<file path="src/rtl/id_ex_stage.sv">
// ID/EX pipeline register: captures decode controls/operands, resolves the destination,
// detects load-use hazards. Optional perf counters enabled by `define ID_EX_PERF_CNT_EN.
module id_ex_stage #(
    parameter int unsigned DW = 32,
    parameter int unsigned RW = 5,
    parameter int unsigned CW = 32
) (
    input  logic          clk,
    input  logic          rst,
    input  logic          id_valid,
    input  logic          id_reg_write,
    input  logic          id_mem_to_reg,
    input  logic          id_mem_read,
    input  logic          id_mem_write,
    input  logic          id_reg_dst,
    input  logic          id_alu_src,
    input  logic [3:0]    id_pc_src,
    input  logic [4:0]    id_alu_op,
    input  logic [RW-1:0] id_rs,
    input  logic [RW-1:0] id_rt,
    input  logic [RW-1:0] id_rd,
    input  logic [DW-1:0] id_rs_data,
    input  logic [DW-1:0] id_rt_data,
    input  logic [DW-1:0] id_imm,
    input  logic [4:0]    id_shamt,
    input  logic [DW-1:0] id_pc4,
    input  logic          ex_stall,
    input  logic          flush,
    output logic          id_ready,
    output logic          load_use_stall,
    output logic          ex_valid,
    output logic          ex_reg_write,
    output logic          ex_mem_to_reg,
    output logic          ex_mem_read,
    output logic          ex_mem_write,
    output logic          ex_alu_src,
    output logic [3:0]    ex_pc_src,
    output logic [4:0]    ex_alu_op,
    output logic [RW-1:0] ex_rs,
    output logic [RW-1:0] ex_rt,
    output logic [RW-1:0] ex_dst,
    output logic [DW-1:0] ex_rs_data,
    output logic [DW-1:0] ex_rt_data,
    output logic [DW-1:0] ex_imm,
    output logic [DW-1:0] ex_pc4,
    output logic [4:0]    ex_shamt,
    output logic [CW-1:0] bubble_cnt,
    output logic [CW-1:0] hold_cnt
);

    localparam logic [3:0]    PC_SRC_JAL = 4'b0111;
    localparam logic [RW-1:0] RA_IDX     = RW'(31);

    logic          uses_rt;
    logic [RW-1:0] dst_sel;
    logic          clear;

    // Destination: $31 for jal, otherwise rt (I-type) or rd (R-type)
    always_comb begin
        dst_sel = id_rd;
        if (id_pc_src == PC_SRC_JAL) begin
            dst_sel = RA_IDX;
        end else if (id_reg_dst) begin
            dst_sel = id_rt;
        end
    end

    assign uses_rt        = !(id_alu_src && !id_mem_write);
    assign load_use_stall = id_valid && ex_valid && ex_mem_read && (ex_dst != '0) &&
                            ((ex_dst == id_rs) || (uses_rt && (ex_dst == id_rt)));
    assign id_ready       = !ex_stall && !load_use_stall;

    // Bubble on reset/flush; otherwise hold wins over hazard and empty-slot bubbles
    assign clear = rst || flush || (!ex_stall && (load_use_stall || !id_valid));

    always_ff @(posedge clk) begin
        if (clear) begin
            ex_valid      <= 1'b0;
            ex_reg_write  <= 1'b0;
            ex_mem_to_reg <= 1'b0;
            ex_mem_read   <= 1'b0;
            ex_mem_write  <= 1'b0;
            ex_alu_src    <= 1'b0;
            ex_pc_src     <= '0;
            ex_alu_op     <= '0;
            ex_rs         <= '0;
            ex_rt         <= '0;
            ex_dst        <= '0;
            ex_rs_data    <= '0;
            ex_rt_data    <= '0;
            ex_imm        <= '0;
            ex_pc4        <= '0;
            ex_shamt      <= '0;
        end else if (!ex_stall) begin
            ex_valid      <= 1'b1;
            ex_reg_write  <= id_reg_write && (dst_sel != '0);
            ex_mem_to_reg <= id_mem_to_reg;
            ex_mem_read   <= id_mem_read;
            ex_mem_write  <= id_mem_write;
            ex_alu_src    <= id_alu_src;
            ex_pc_src     <= id_pc_src;
            ex_alu_op     <= id_alu_op;
            ex_rs         <= id_rs;
            ex_rt         <= id_rt;
            ex_dst        <= dst_sel;
            ex_rs_data    <= id_rs_data;
            ex_rt_data    <= id_rt_data;
            ex_imm        <= id_imm;
            ex_pc4        <= id_pc4;
            ex_shamt      <= id_shamt;
        end
    end

`ifdef ID_EX_PERF_CNT_EN
    logic          bubble_ev;
    logic          hold_ev;
    logic [CW-1:0] bubble_q;
    logic [CW-1:0] hold_q;

    assign bubble_ev = flush || (!ex_stall && load_use_stall);
    assign hold_ev   = ex_stall && !flush;

    // Saturating event counters
    always_ff @(posedge clk) begin
        if (rst) begin
            bubble_q <= '0;
            hold_q   <= '0;
        end else begin
            if (bubble_ev && (bubble_q != '1)) bubble_q <= bubble_q + CW'(1);
            if (hold_ev && (hold_q != '1))     hold_q   <= hold_q + CW'(1);
        end
    end

    assign bubble_cnt = bubble_q;
    assign hold_cnt   = hold_q;
`else
    assign bubble_cnt = '0;
    assign hold_cnt   = '0;
`endif

endmodule

</file>
<file path="config.mk">
export PLATFORM = asap7
export DESIGN_NAME = id_ex_stage
export DESIGN_NICKNAME = d
export VERILOG_FILES = /design/src/rtl/id_ex_stage.sv
export SDC_FILE = /design/constraint.sdc
export NUM_CORES = 1
export LEC_CHECK = 0
export BUFFER_PORTS_ARGS = -buffer_cell BUFx2_ASAP7_75t_R
export CAP_MARGIN = 20
export CORE_MARGIN = 3
export CORE_UTILIZATION = 28
export CORNER = WC
export CTS_BUF_LIST = BUFx4_ASAP7_75t_R BUFx8_ASAP7_75t_R
export CTS_CLUSTER_SIZE = 24
export DETAILED_ROUTE_END_ITERATION = 12
export SLEW_MARGIN = 30
export SYNTH_ARGS = -nofsm -noshare
export SYNTH_HDL_FRONTEND = slang
export SYNTH_SLANG_ARGS = --single-unit
</file>
<file path="constraint.sdc">
# times in ps, capacitances in fF
create_clock -name clk -period 380 [get_ports clk]
set_input_delay 19 -clock clk [delete_from_list [all_inputs] [get_ports clk]]
set_output_delay 19 -clock clk [all_outputs]
set_load 2 [all_outputs]
</file>
# == Word level (Yosys, flattened, before mapping) ==
# Index checks and enable logic that the tools add are counted.
# classes
reduce_logical,20
n_mux,2
eq_ne,3
# ops
operator,n
$eq A5 B5 Y1,2
$mux W5,2
$reduce_bool A5 Y1,2
$logic_and A1 B1 Y1,9
$logic_not A1 Y1,5
$eq A4 B3 Y1 const B,1
$logic_or A1 B1 Y1,4
# totals
word_cells,41
output_inout_bits,229
input_bits,168
ff_bits,163

# == Logic depth before layout (Yosys ltp) ==
# Gate-level depths: netlist (run 1).
# depth
ltp_word,9
mapped_depth,7
ltp_nobuf,5

# == Worst setup path after synthesis (run 1) ==
# No wires, ideal clock.
# synth_path
path_kind,reg2reg
startpoint,register ex_dst[3]
endpoint,register ex_alu_op[0]
arrival_ps,411.7
setup_ps,8.2
setup_slack_ps,-39.8
synth_period_minus_slack_ps,419.8
required_time_ps,371.8
path_stages_with_launch,8
path_buffers,2
path_cell_list,DFFHQNx1 > XNOR2x2 > OR5x1 > OA21x2 > OA21x2 > BUFx12f > BUFx12f > AND2x4
# synth_via
elab_chain_cells,7
word_cells_on_any_way,10
classes_between,2 x eq/ne; 8 x reduce/logical
# synth_lines
element,line_no,text
start: declaration,41,"output logic [RW-1:0] ex_dst,"
start signal: assignment,105,ex_dst <= dst_sel;
$eq A5 B5 Y1,70,((ex_dst == id_rs) || (uses_rt && (ex_dst == id_rt)));
$logic_and A1 B1 Y1,70,
$logic_or A1 B1 Y1,70,
$logic_and A1 B1 Y1 (*),69,assign load_use_stall = id_valid && ex_valid && ex_mem_read && (ex_dst != '0) &&
$logic_or A1 B1 Y1 (*),74,assign clear = rst || flush || (!ex_stall && (load_use_stall || !id_valid));
$logic_and A1 B1 Y1 (*),74,
$logic_or A1 B1 Y1 (*),74,
end signal: assignment,102,ex_alu_op <= id_alu_op;
end: declaration,38,"output logic [4:0] ex_alu_op,"
# Every way passes the cells marked *; elsewhere a longest branch is shown, timed or not.
# A chain may end at the register's enable or synchronous reset.

# == Worst setup path after layout (run 1) ==
# layout_path
startpoint,register ex_dst[0]
endpoint,output port load_use_stall
# layout_via
elab_chain_cells,4
word_cells_on_any_way,7
classes_between,2 x eq/ne; 5 x reduce/logical
# layout_lines
element,line_no,text
$eq A5 B5 Y1,70,
$logic_and A1 B1 Y1,70,
$logic_or A1 B1 Y1,70,
$logic_and A1 B1 Y1 (*),69,
end: declaration,30,"output logic load_use_stall,"
# Marks and branches as above.

==> impl_metrics.tcl, run 1 <==
set metrics [dict create \
    p_total_uw 938 \
    fin_worst_skew_ps 7.95 \
    cts_root_buf "BUFx4" \
    start_kind "flip-flop" \
    arrival_ps 493 \
    synth_area_um2 119 \
    critPathRequiredTime_ps 361 \
    tns_ps -11261 \
    swShare 0.259 \
    setup_slack_ps -132 \
    vias 10700 \
    start_util 0.285 \
    cts_buffer_depth 2 \
    die_x_um 26.6 \
    whs_ps 10.4 \
    cts_buffers 17 \
    seqCellArea_um2 47.5 \
    slew_violations 0 \
    multi_input_area_um2 56.0 \
    synth-main-ff-cell "DFFHQNx1" \
    cts_tree "built" \
    fillers 1892 \
    wl_per_cell_um 2.20 \
    portBuffers 332 \
    path_class "reg2out" \
    end_kind "primary output" \
    critPathLaunch "ex_dst[0]$_SDFFE_PP0N_" \
    setup_violations 165 \
    dieArea_um2 707 \
    synth_top_cell_area_share 0.400 \
    power_density_nw_per_um2 4940 \
    fin_crit_ps 512 \
    clock_sinks 163 \
    die_h_um 26.6 \
    hold_depth 3 \
    wl_mm 4.26 \
    vias_per_cell 5.54 \
    yosysSeqAreaShare 0.400 \
    worst_slew_pin_slew_ps 147 \
    yosys-top-cells-count "AND2x2 (221), INVx1 (167), DFFHQNx1 (163)" \
    antennaDiodeCount 0 \
    synth_top_area_cell "DFFHQNx1" \
    synthCells 974 \
    rr_startpoint "ex_dst[0]$_SDFFE_PP0N_" \
    rsz0062_at_grt "yes" \
    clkLatencyLatePin_ps 122 \
    yosys-top-cells-area "DFFHQNx1 (40%), AND2x2 (16%), AND2x4 (12%), AO21x1 (12%), BUFx2 (6.5%)" \
    grt_first_pass_wirelength_mm 5.85 \
    gp_congestion 0.551 \
    cts.reportedPaths.clkPinSlew_ps 27 \
    nets 1937 \
    hp-class "in2reg" \
    violations "negative setup slack" \
    dr.first_iter.drc_count 97 \
    ys.warnings.count 1 \
    timing.final.hold_violations 0 \
    overflow 0 \
    vdd_ir_drop_max_v 0.00204 \
    drive_gt1_frac 0.679 \
    p_comb_frac 0.250 \
    avgSynthCellArea_um2 0.122 \
    area_growth_pct 59.8 \
    ys_seq_elements 163 \
    antenna_left 0 \
    ioPinCount 397 \
    core_area_um2 417 \
    worstHoldStart "ex_stall" \
    ys_types 21 \
    rr_worst_depth 8 \
    track_usage 0.0683 \
    cp_max_fo 4 \
    hpwl_mm 3.07 \
    slew_headroom 0.541 \
    fin_util 0.456 \
    max_freq_mhz 1950 \
    ys_async_sr_fraction 0 \
    p_leak_uw 3.14 \
    status "finished, violations left" \
    period_share 1.35 \
    clockPowerShare 0.305 \
    first_global_vias 9988 \
    h-tree-depth 4 \
    switchingPower_uw 243 \
    max_cap_violations 0 \
    synth_most_common_cell "AND2x2" \
    grt_max_degree 62 \
    drc 0 \
    pwr-share-seq 0.445 \
    num_rows 75 \
    drt_first_pass_iters 4 \
    p_int_uw 692 \
]
-- area by class of cell --
cell class / count / area share
Timing Repair Buffer: 834 / 0.356
Sequential cell: 163 / 0.250
Clock inverter: 10 / 0.00384
Multi-Input combinational cell: 522 / 0.295
Tap cell: 150 / 0.0230
Clock buffer: 21 / 0.0178
Tie cell: 64 / 0.0147
Inverter: 167 / 0.0387
-- worst max-delay path, cell delays in order, from the launching register on --
cell and delay [ps]:
DFFHQNx1 102, XNOR2x2 64, OR4x1 55, OA21x2 42, BUFx6f 28, NOR2x2 20
AND2x2 35, BUFx6f 24
-- layer usage --
metal	global-route usage	wire length, um	vias up
M4	0.0447	561	268
M5	0.0485	486	0
M3	0.123	1830	688
M7	0	0	-
M1	-	-	4372
M2	0.123	1380	5376
M6	0	0	0
-- per-stage QoR --
stage	instances	instance area, um^2	worst slack (ps)
detailed placement	1437	145	-57.0
global placement	1437	145	-52.4
finish	1931	190	-132
CTS	1792	180	-149
floorplan	1037	123	-36.6
global route	1931	190	-162
-- layout by cell type (no fill, tap or decap) --
| cell | synthesis | routed |
|---|---|---|
| AND4x1 | 1 | 1 |
| NOR2x2 | 0 | 1 |
| AND2x4 | 100 | 155 |
| DFFHQNx1 | 163 | 163 |
| BUFx2 | 106 | 782 |
| XNOR2x2 | 8 | 8 |
| INVx4 | 0 | 5 |
| BUFx4 | 0 | 4 |
| AND2x2 | 221 | 166 |
| INVx2 | 0 | 4 |
| OR5x1 | 2 | 2 |
| BUFx3 | 0 | 6 |
| BUFx6f | 4 | 13 |
| OR3x1 | 6 | 6 |
| INVx1 | 167 | 166 |
| AO21x1 | 161 | 161 |
| BUFx8 | 0 | 17 |
| OA211x2 | 7 | 7 |
| AND5x1 | 1 | 1 |
| AOI21x1 | 1 | 1 |
| TIELOx1 | 1 | 64 |
| NOR2x1 | 2 | 1 |
| OR4x1 | 3 | 3 |
| OA21x2 | 6 | 6 |
| INVx3 | 0 | 2 |
| XNOR2x1 | 2 | 2 |
| BUFx12f | 11 | 30 |
| OR2x2 | 1 | 1 |
| BUFx5 | 0 | 3 |
-- power by group through the flow --
stage,sequential (uW),clock (uW),combinational [uW]
floorplan,431,0,113
global placement,431,0,148
detailed placement,431,0,148
CTS,417,294,214
global route,417,306,246
finish,417,286,235
-- repair_timing --
action | CTS | global route
cloned | 15 | 0
hold buffers | 299 | 143
resized for setup | 116 | 16
endpoints found under the setup margin | 165 | 165
endpoints found under the hold margin | 162 | 71
setup buffers | 10 | 7
pin swaps | 21 | 14
-- final timing paths --
check,slack [ps],to
setup reg to reg,-85,ex_imm[25]$_SDFFE_PP0N_
hold / removal,10,ex_valid$_SDFFE_PP0N_
hold reg to reg,128,ex_reg_write$_SDFFE_PP0N_
setup / recovery,-132,load_use_stall
-- kinds of logic (layout without fill, tap and decap cells) --
group,count (synthesis),count (layout),synth area share
other,1,64,0.000368
flip-flops,163,163,0.400
AO/OA/AOI/OAI,175,175,0.132
buffers and inverters,288,1032,0.156
AND/OR/NAND/NOR,337,337,0.298
XOR/XNOR,10,10,0.0137
Power figures use the tool's default switching activity.
==> run 2, diff against run 1 <==
Settings changed: ABC_AREA set to 1.
==> run 2 against run 1 <==
Effect of this change:
- the run still ends with negative setup slack unresolved
- area after synthesis grew 14%
- routed wire length shrank 4.7%
- first-iteration DRC count grew 61%
- worst setup slack gained 79 ps
- highest routed layer unchanged
- sequential power grew 2%
- largest cell class is now multi-input gates
- synthesized cell count grew 3.1%
- global-route usage shrank 0.72 points
- maximum frequency grew 18%
- worst hold slack lost 3.3 ps
- clock skew grew 0.18 ps
- total power grew 6.3%
- register-to-register slack gained 32 ps
==> impl_metrics.tcl, run 2 <==
set metrics [dict create \
    status "finished, violations left" \
    violations "negative setup slack" \
    ys_types 23 \
    clock_sinks 163 \
    rsz0062_at_grt "yes" \
    portBuffers 332 \
    timing.final.hold_violations 0 \
    synth_top_cell_area_share 0.351 \
    gp_congestion 0.546 \
    p_leak_uw 2.45 \
    wl_mm 4.06 \
    drive_gt1_frac 0.500 \
    cp_slowest_cell "DFFHQNx1" \
    start_kind "flip-flop" \
    synth_area_um2 135 \
    clkLatencyLatePin_ps 97 \
    max_freq_mhz 2310 \
    antennaDiodeCount 0 \
    synth-main-ff-cell "DFFHQNx1" \
    wl_per_cell_um 2.38 \
    dr.first_iter.drc_count 156 \
    vdd_ir_drop_max_v 0.00247 \
    end_kind "flip-flop" \
    cts_root_buf "BUFx8" \
    setup_slack_ps -53.0 \
    track_usage 0.0611 \
    slew_headroom 0.234 \
    die_h_um 28.0 \
    area_growth_pct 44.1 \
    fin_crit_ps 433 \
    grt_first_pass_wirelength_mm 5.83 \
    grt_max_degree 45 \
    whs_ps 7.07 \
    hp-class "in2reg" \
    overflow 0 \
    drt_first_pass_iters 4 \
    ys_async_sr_fraction 0 \
    antenna_left 0 \
    max_cap_violations 0 \
    power_density_nw_per_um2 5110 \
    yosys-top-cells-area "DFFHQNx1 (35%), NOR3x2 (15%), NOR3x1 (11%), NOR2x1 (10%), AO21x1 (10%)" \
    dieArea_um2 784 \
    placed_area_um2 163 \
    cts_buffers 17 \
    final_cell_mix "BUFx2 (515), INVx1 (175), DFFHQNx1 (163), NOR2x1 (161), AO21x1 (157)" \
    drc 0 \
    fin_area_um2 195 \
    fillers 2118 \
    arrival_ps 503 \
    worst_slew_pin_slew_ps 245 \
    hpwl_mm 3.20 \
    path_class "reg2reg" \
    nets 1702 \
    synth_top_area_cell "DFFHQNx1" \
    cp_cell_sequence "XOR2x2, NAND2x1, NOR3x1, OAI21x1, AOI21x1, BUFx6f, BUFx12f, BUFx6f, BUFx12f, NOR3x1" \
    max_stage_delay_ps 100 \
    synth_most_common_cell "INVx1" \
    num_rows 80 \
    first_global_vias 9708 \
    cp_max_fo 8 \
    start_util 0.286 \
    setup_violations 165 \
    cp_top_family "buffers and inverters" \
    final_common_cell "BUFx2" \
    die_x_um 28.0 \
    p_total_uw 997 \
    core_area_um2 474 \
    crit_buf_inv 4 \
    yosys-top-cells-count "INVx1 (175), DFFHQNx1 (163), NOR2x1 (161)" \
    cts_tree "built" \
    slew_violations 0 \
    critPathRequiredTime_ps 450 \
    period_share 1.14 \
    ioPinCount 397 \
    ys_seq_elements 163 \
    cts.reportedPaths.clkPinSlew_ps 29 \
    cts_buffer_depth 2 \
    avgSynthCellArea_um2 0.135 \
    fin_worst_skew_ps 8.13 \
    vias_per_cell 5.72 \
    post-place-ws_ps -31.2 \
    vias 9758 \
    yosysSeqAreaShare 0.351 \
    synthCells 1004 \
    h-tree-depth 4 \
    ys.warnings.count 1 \
    tns_ps -5329 \
]
run 2: changes by cell type in the layout (fill, tap and decap cells not counted), sizes merged, moves of 5 or more:
cell	delta
NOR3	+165
XNOR2	-9
OA21	-5
XOR2	+9
BUF	-249
INV	+9
AND2	-317
OA211	-7
NOR2	+159
OAI21	+5
NAND2	+11
OR3	-6
run 2: cell families (layout without fill, tap and decap cells):
group | after synthesis | in the layout | share of synthesized area
compound gates | 170 | 170 | 0.113
other cells | 1 | 64 | 0.000323
xor+xnor | 10 | 10 | 0.0118
buf+inv | 314 | 792 | 0.143
simple gates | 346 | 346 | 0.381
flops | 163 | 163 | 0.351
run 2: per-stage QoR:
step / std cells / util
after CTS: 1701 / 0.394
after global routing: 1705 / 0.412
after floorplan: 1067 / -
final: 1705 / 0.412
after global placement: 1492 / 0.344
after detailed placement: 1492 / 0.344
run 2: power breakdown:
part | switching (uW) | internal [uW] | total [uW] | leakage [uW]
Combinational | 149 | 127 | 278 | 1.95
Sequential | 8.19 | 418 | 427 | 0.428
Clock | 148 | 144 | 292 | 0.0753
Total | 305 | 690 | 997 | 2.45
run 2: area by class of cell:
type,instances,area [um^2],share of cell area
Clock buffer,21,3.46,0.0177
Clock inverter,9,0.714,0.00366
Inverter,177,7.77,0.0398
Multi-Input combinational cell,526,77.6,0.397
Sequential cell,163,47.5,0.243
Tap cell,160,4.67,0.0239
Tie cell,64,2.80,0.0143
Timing Repair Buffer,585,50.8,0.260
run 2: path summary, 6_finish.rpt:
kind / startpoint / end / slack (ps) / cells past startpoint
hold reg to reg: ex_rs[4]$_SDFFE_PP0N_ / ex_rs[4]$_SDFFE_PP0N_ / 110 / 2
setup reg to reg: ex_dst[3]$_SDFFE_PP0N_ / ex_pc4[5]$_SDFFE_PP0N_ / -53 / 10
hold / removal: id_pc4[5] / ex_pc4[5]$_SDFFE_PP0N_ / 7 / 5
setup / recovery: ex_dst[3]$_SDFFE_PP0N_ / ex_pc4[5]$_SDFFE_PP0N_ / -53 / 10
run 2: worst min-delay path: stages:
cell and delay, ps:
BUFx2 23, BUFx2 27, NOR2x1 12, AO21x1 23, NOR3x1 19
run 2: routing by layer:
metal	vias up	routed length, um	track usage
M1	3924	-	-
M2	5004	1340	0.108
M3	575	1740	0.111
M4	255	546	0.0437
M5	0	427	0.0407
M6	0	0	0
M7	-	0	0
run 2: repair_timing:
action                                  CTS  global route
resized for setup                        87            75
hold endpoints to repair                154             0
pin swaps                                 8             6
gates cloned                              7             3
endpoints found under the setup margin  164           165
setup buffers                             7             3
hold buffers                            165             0
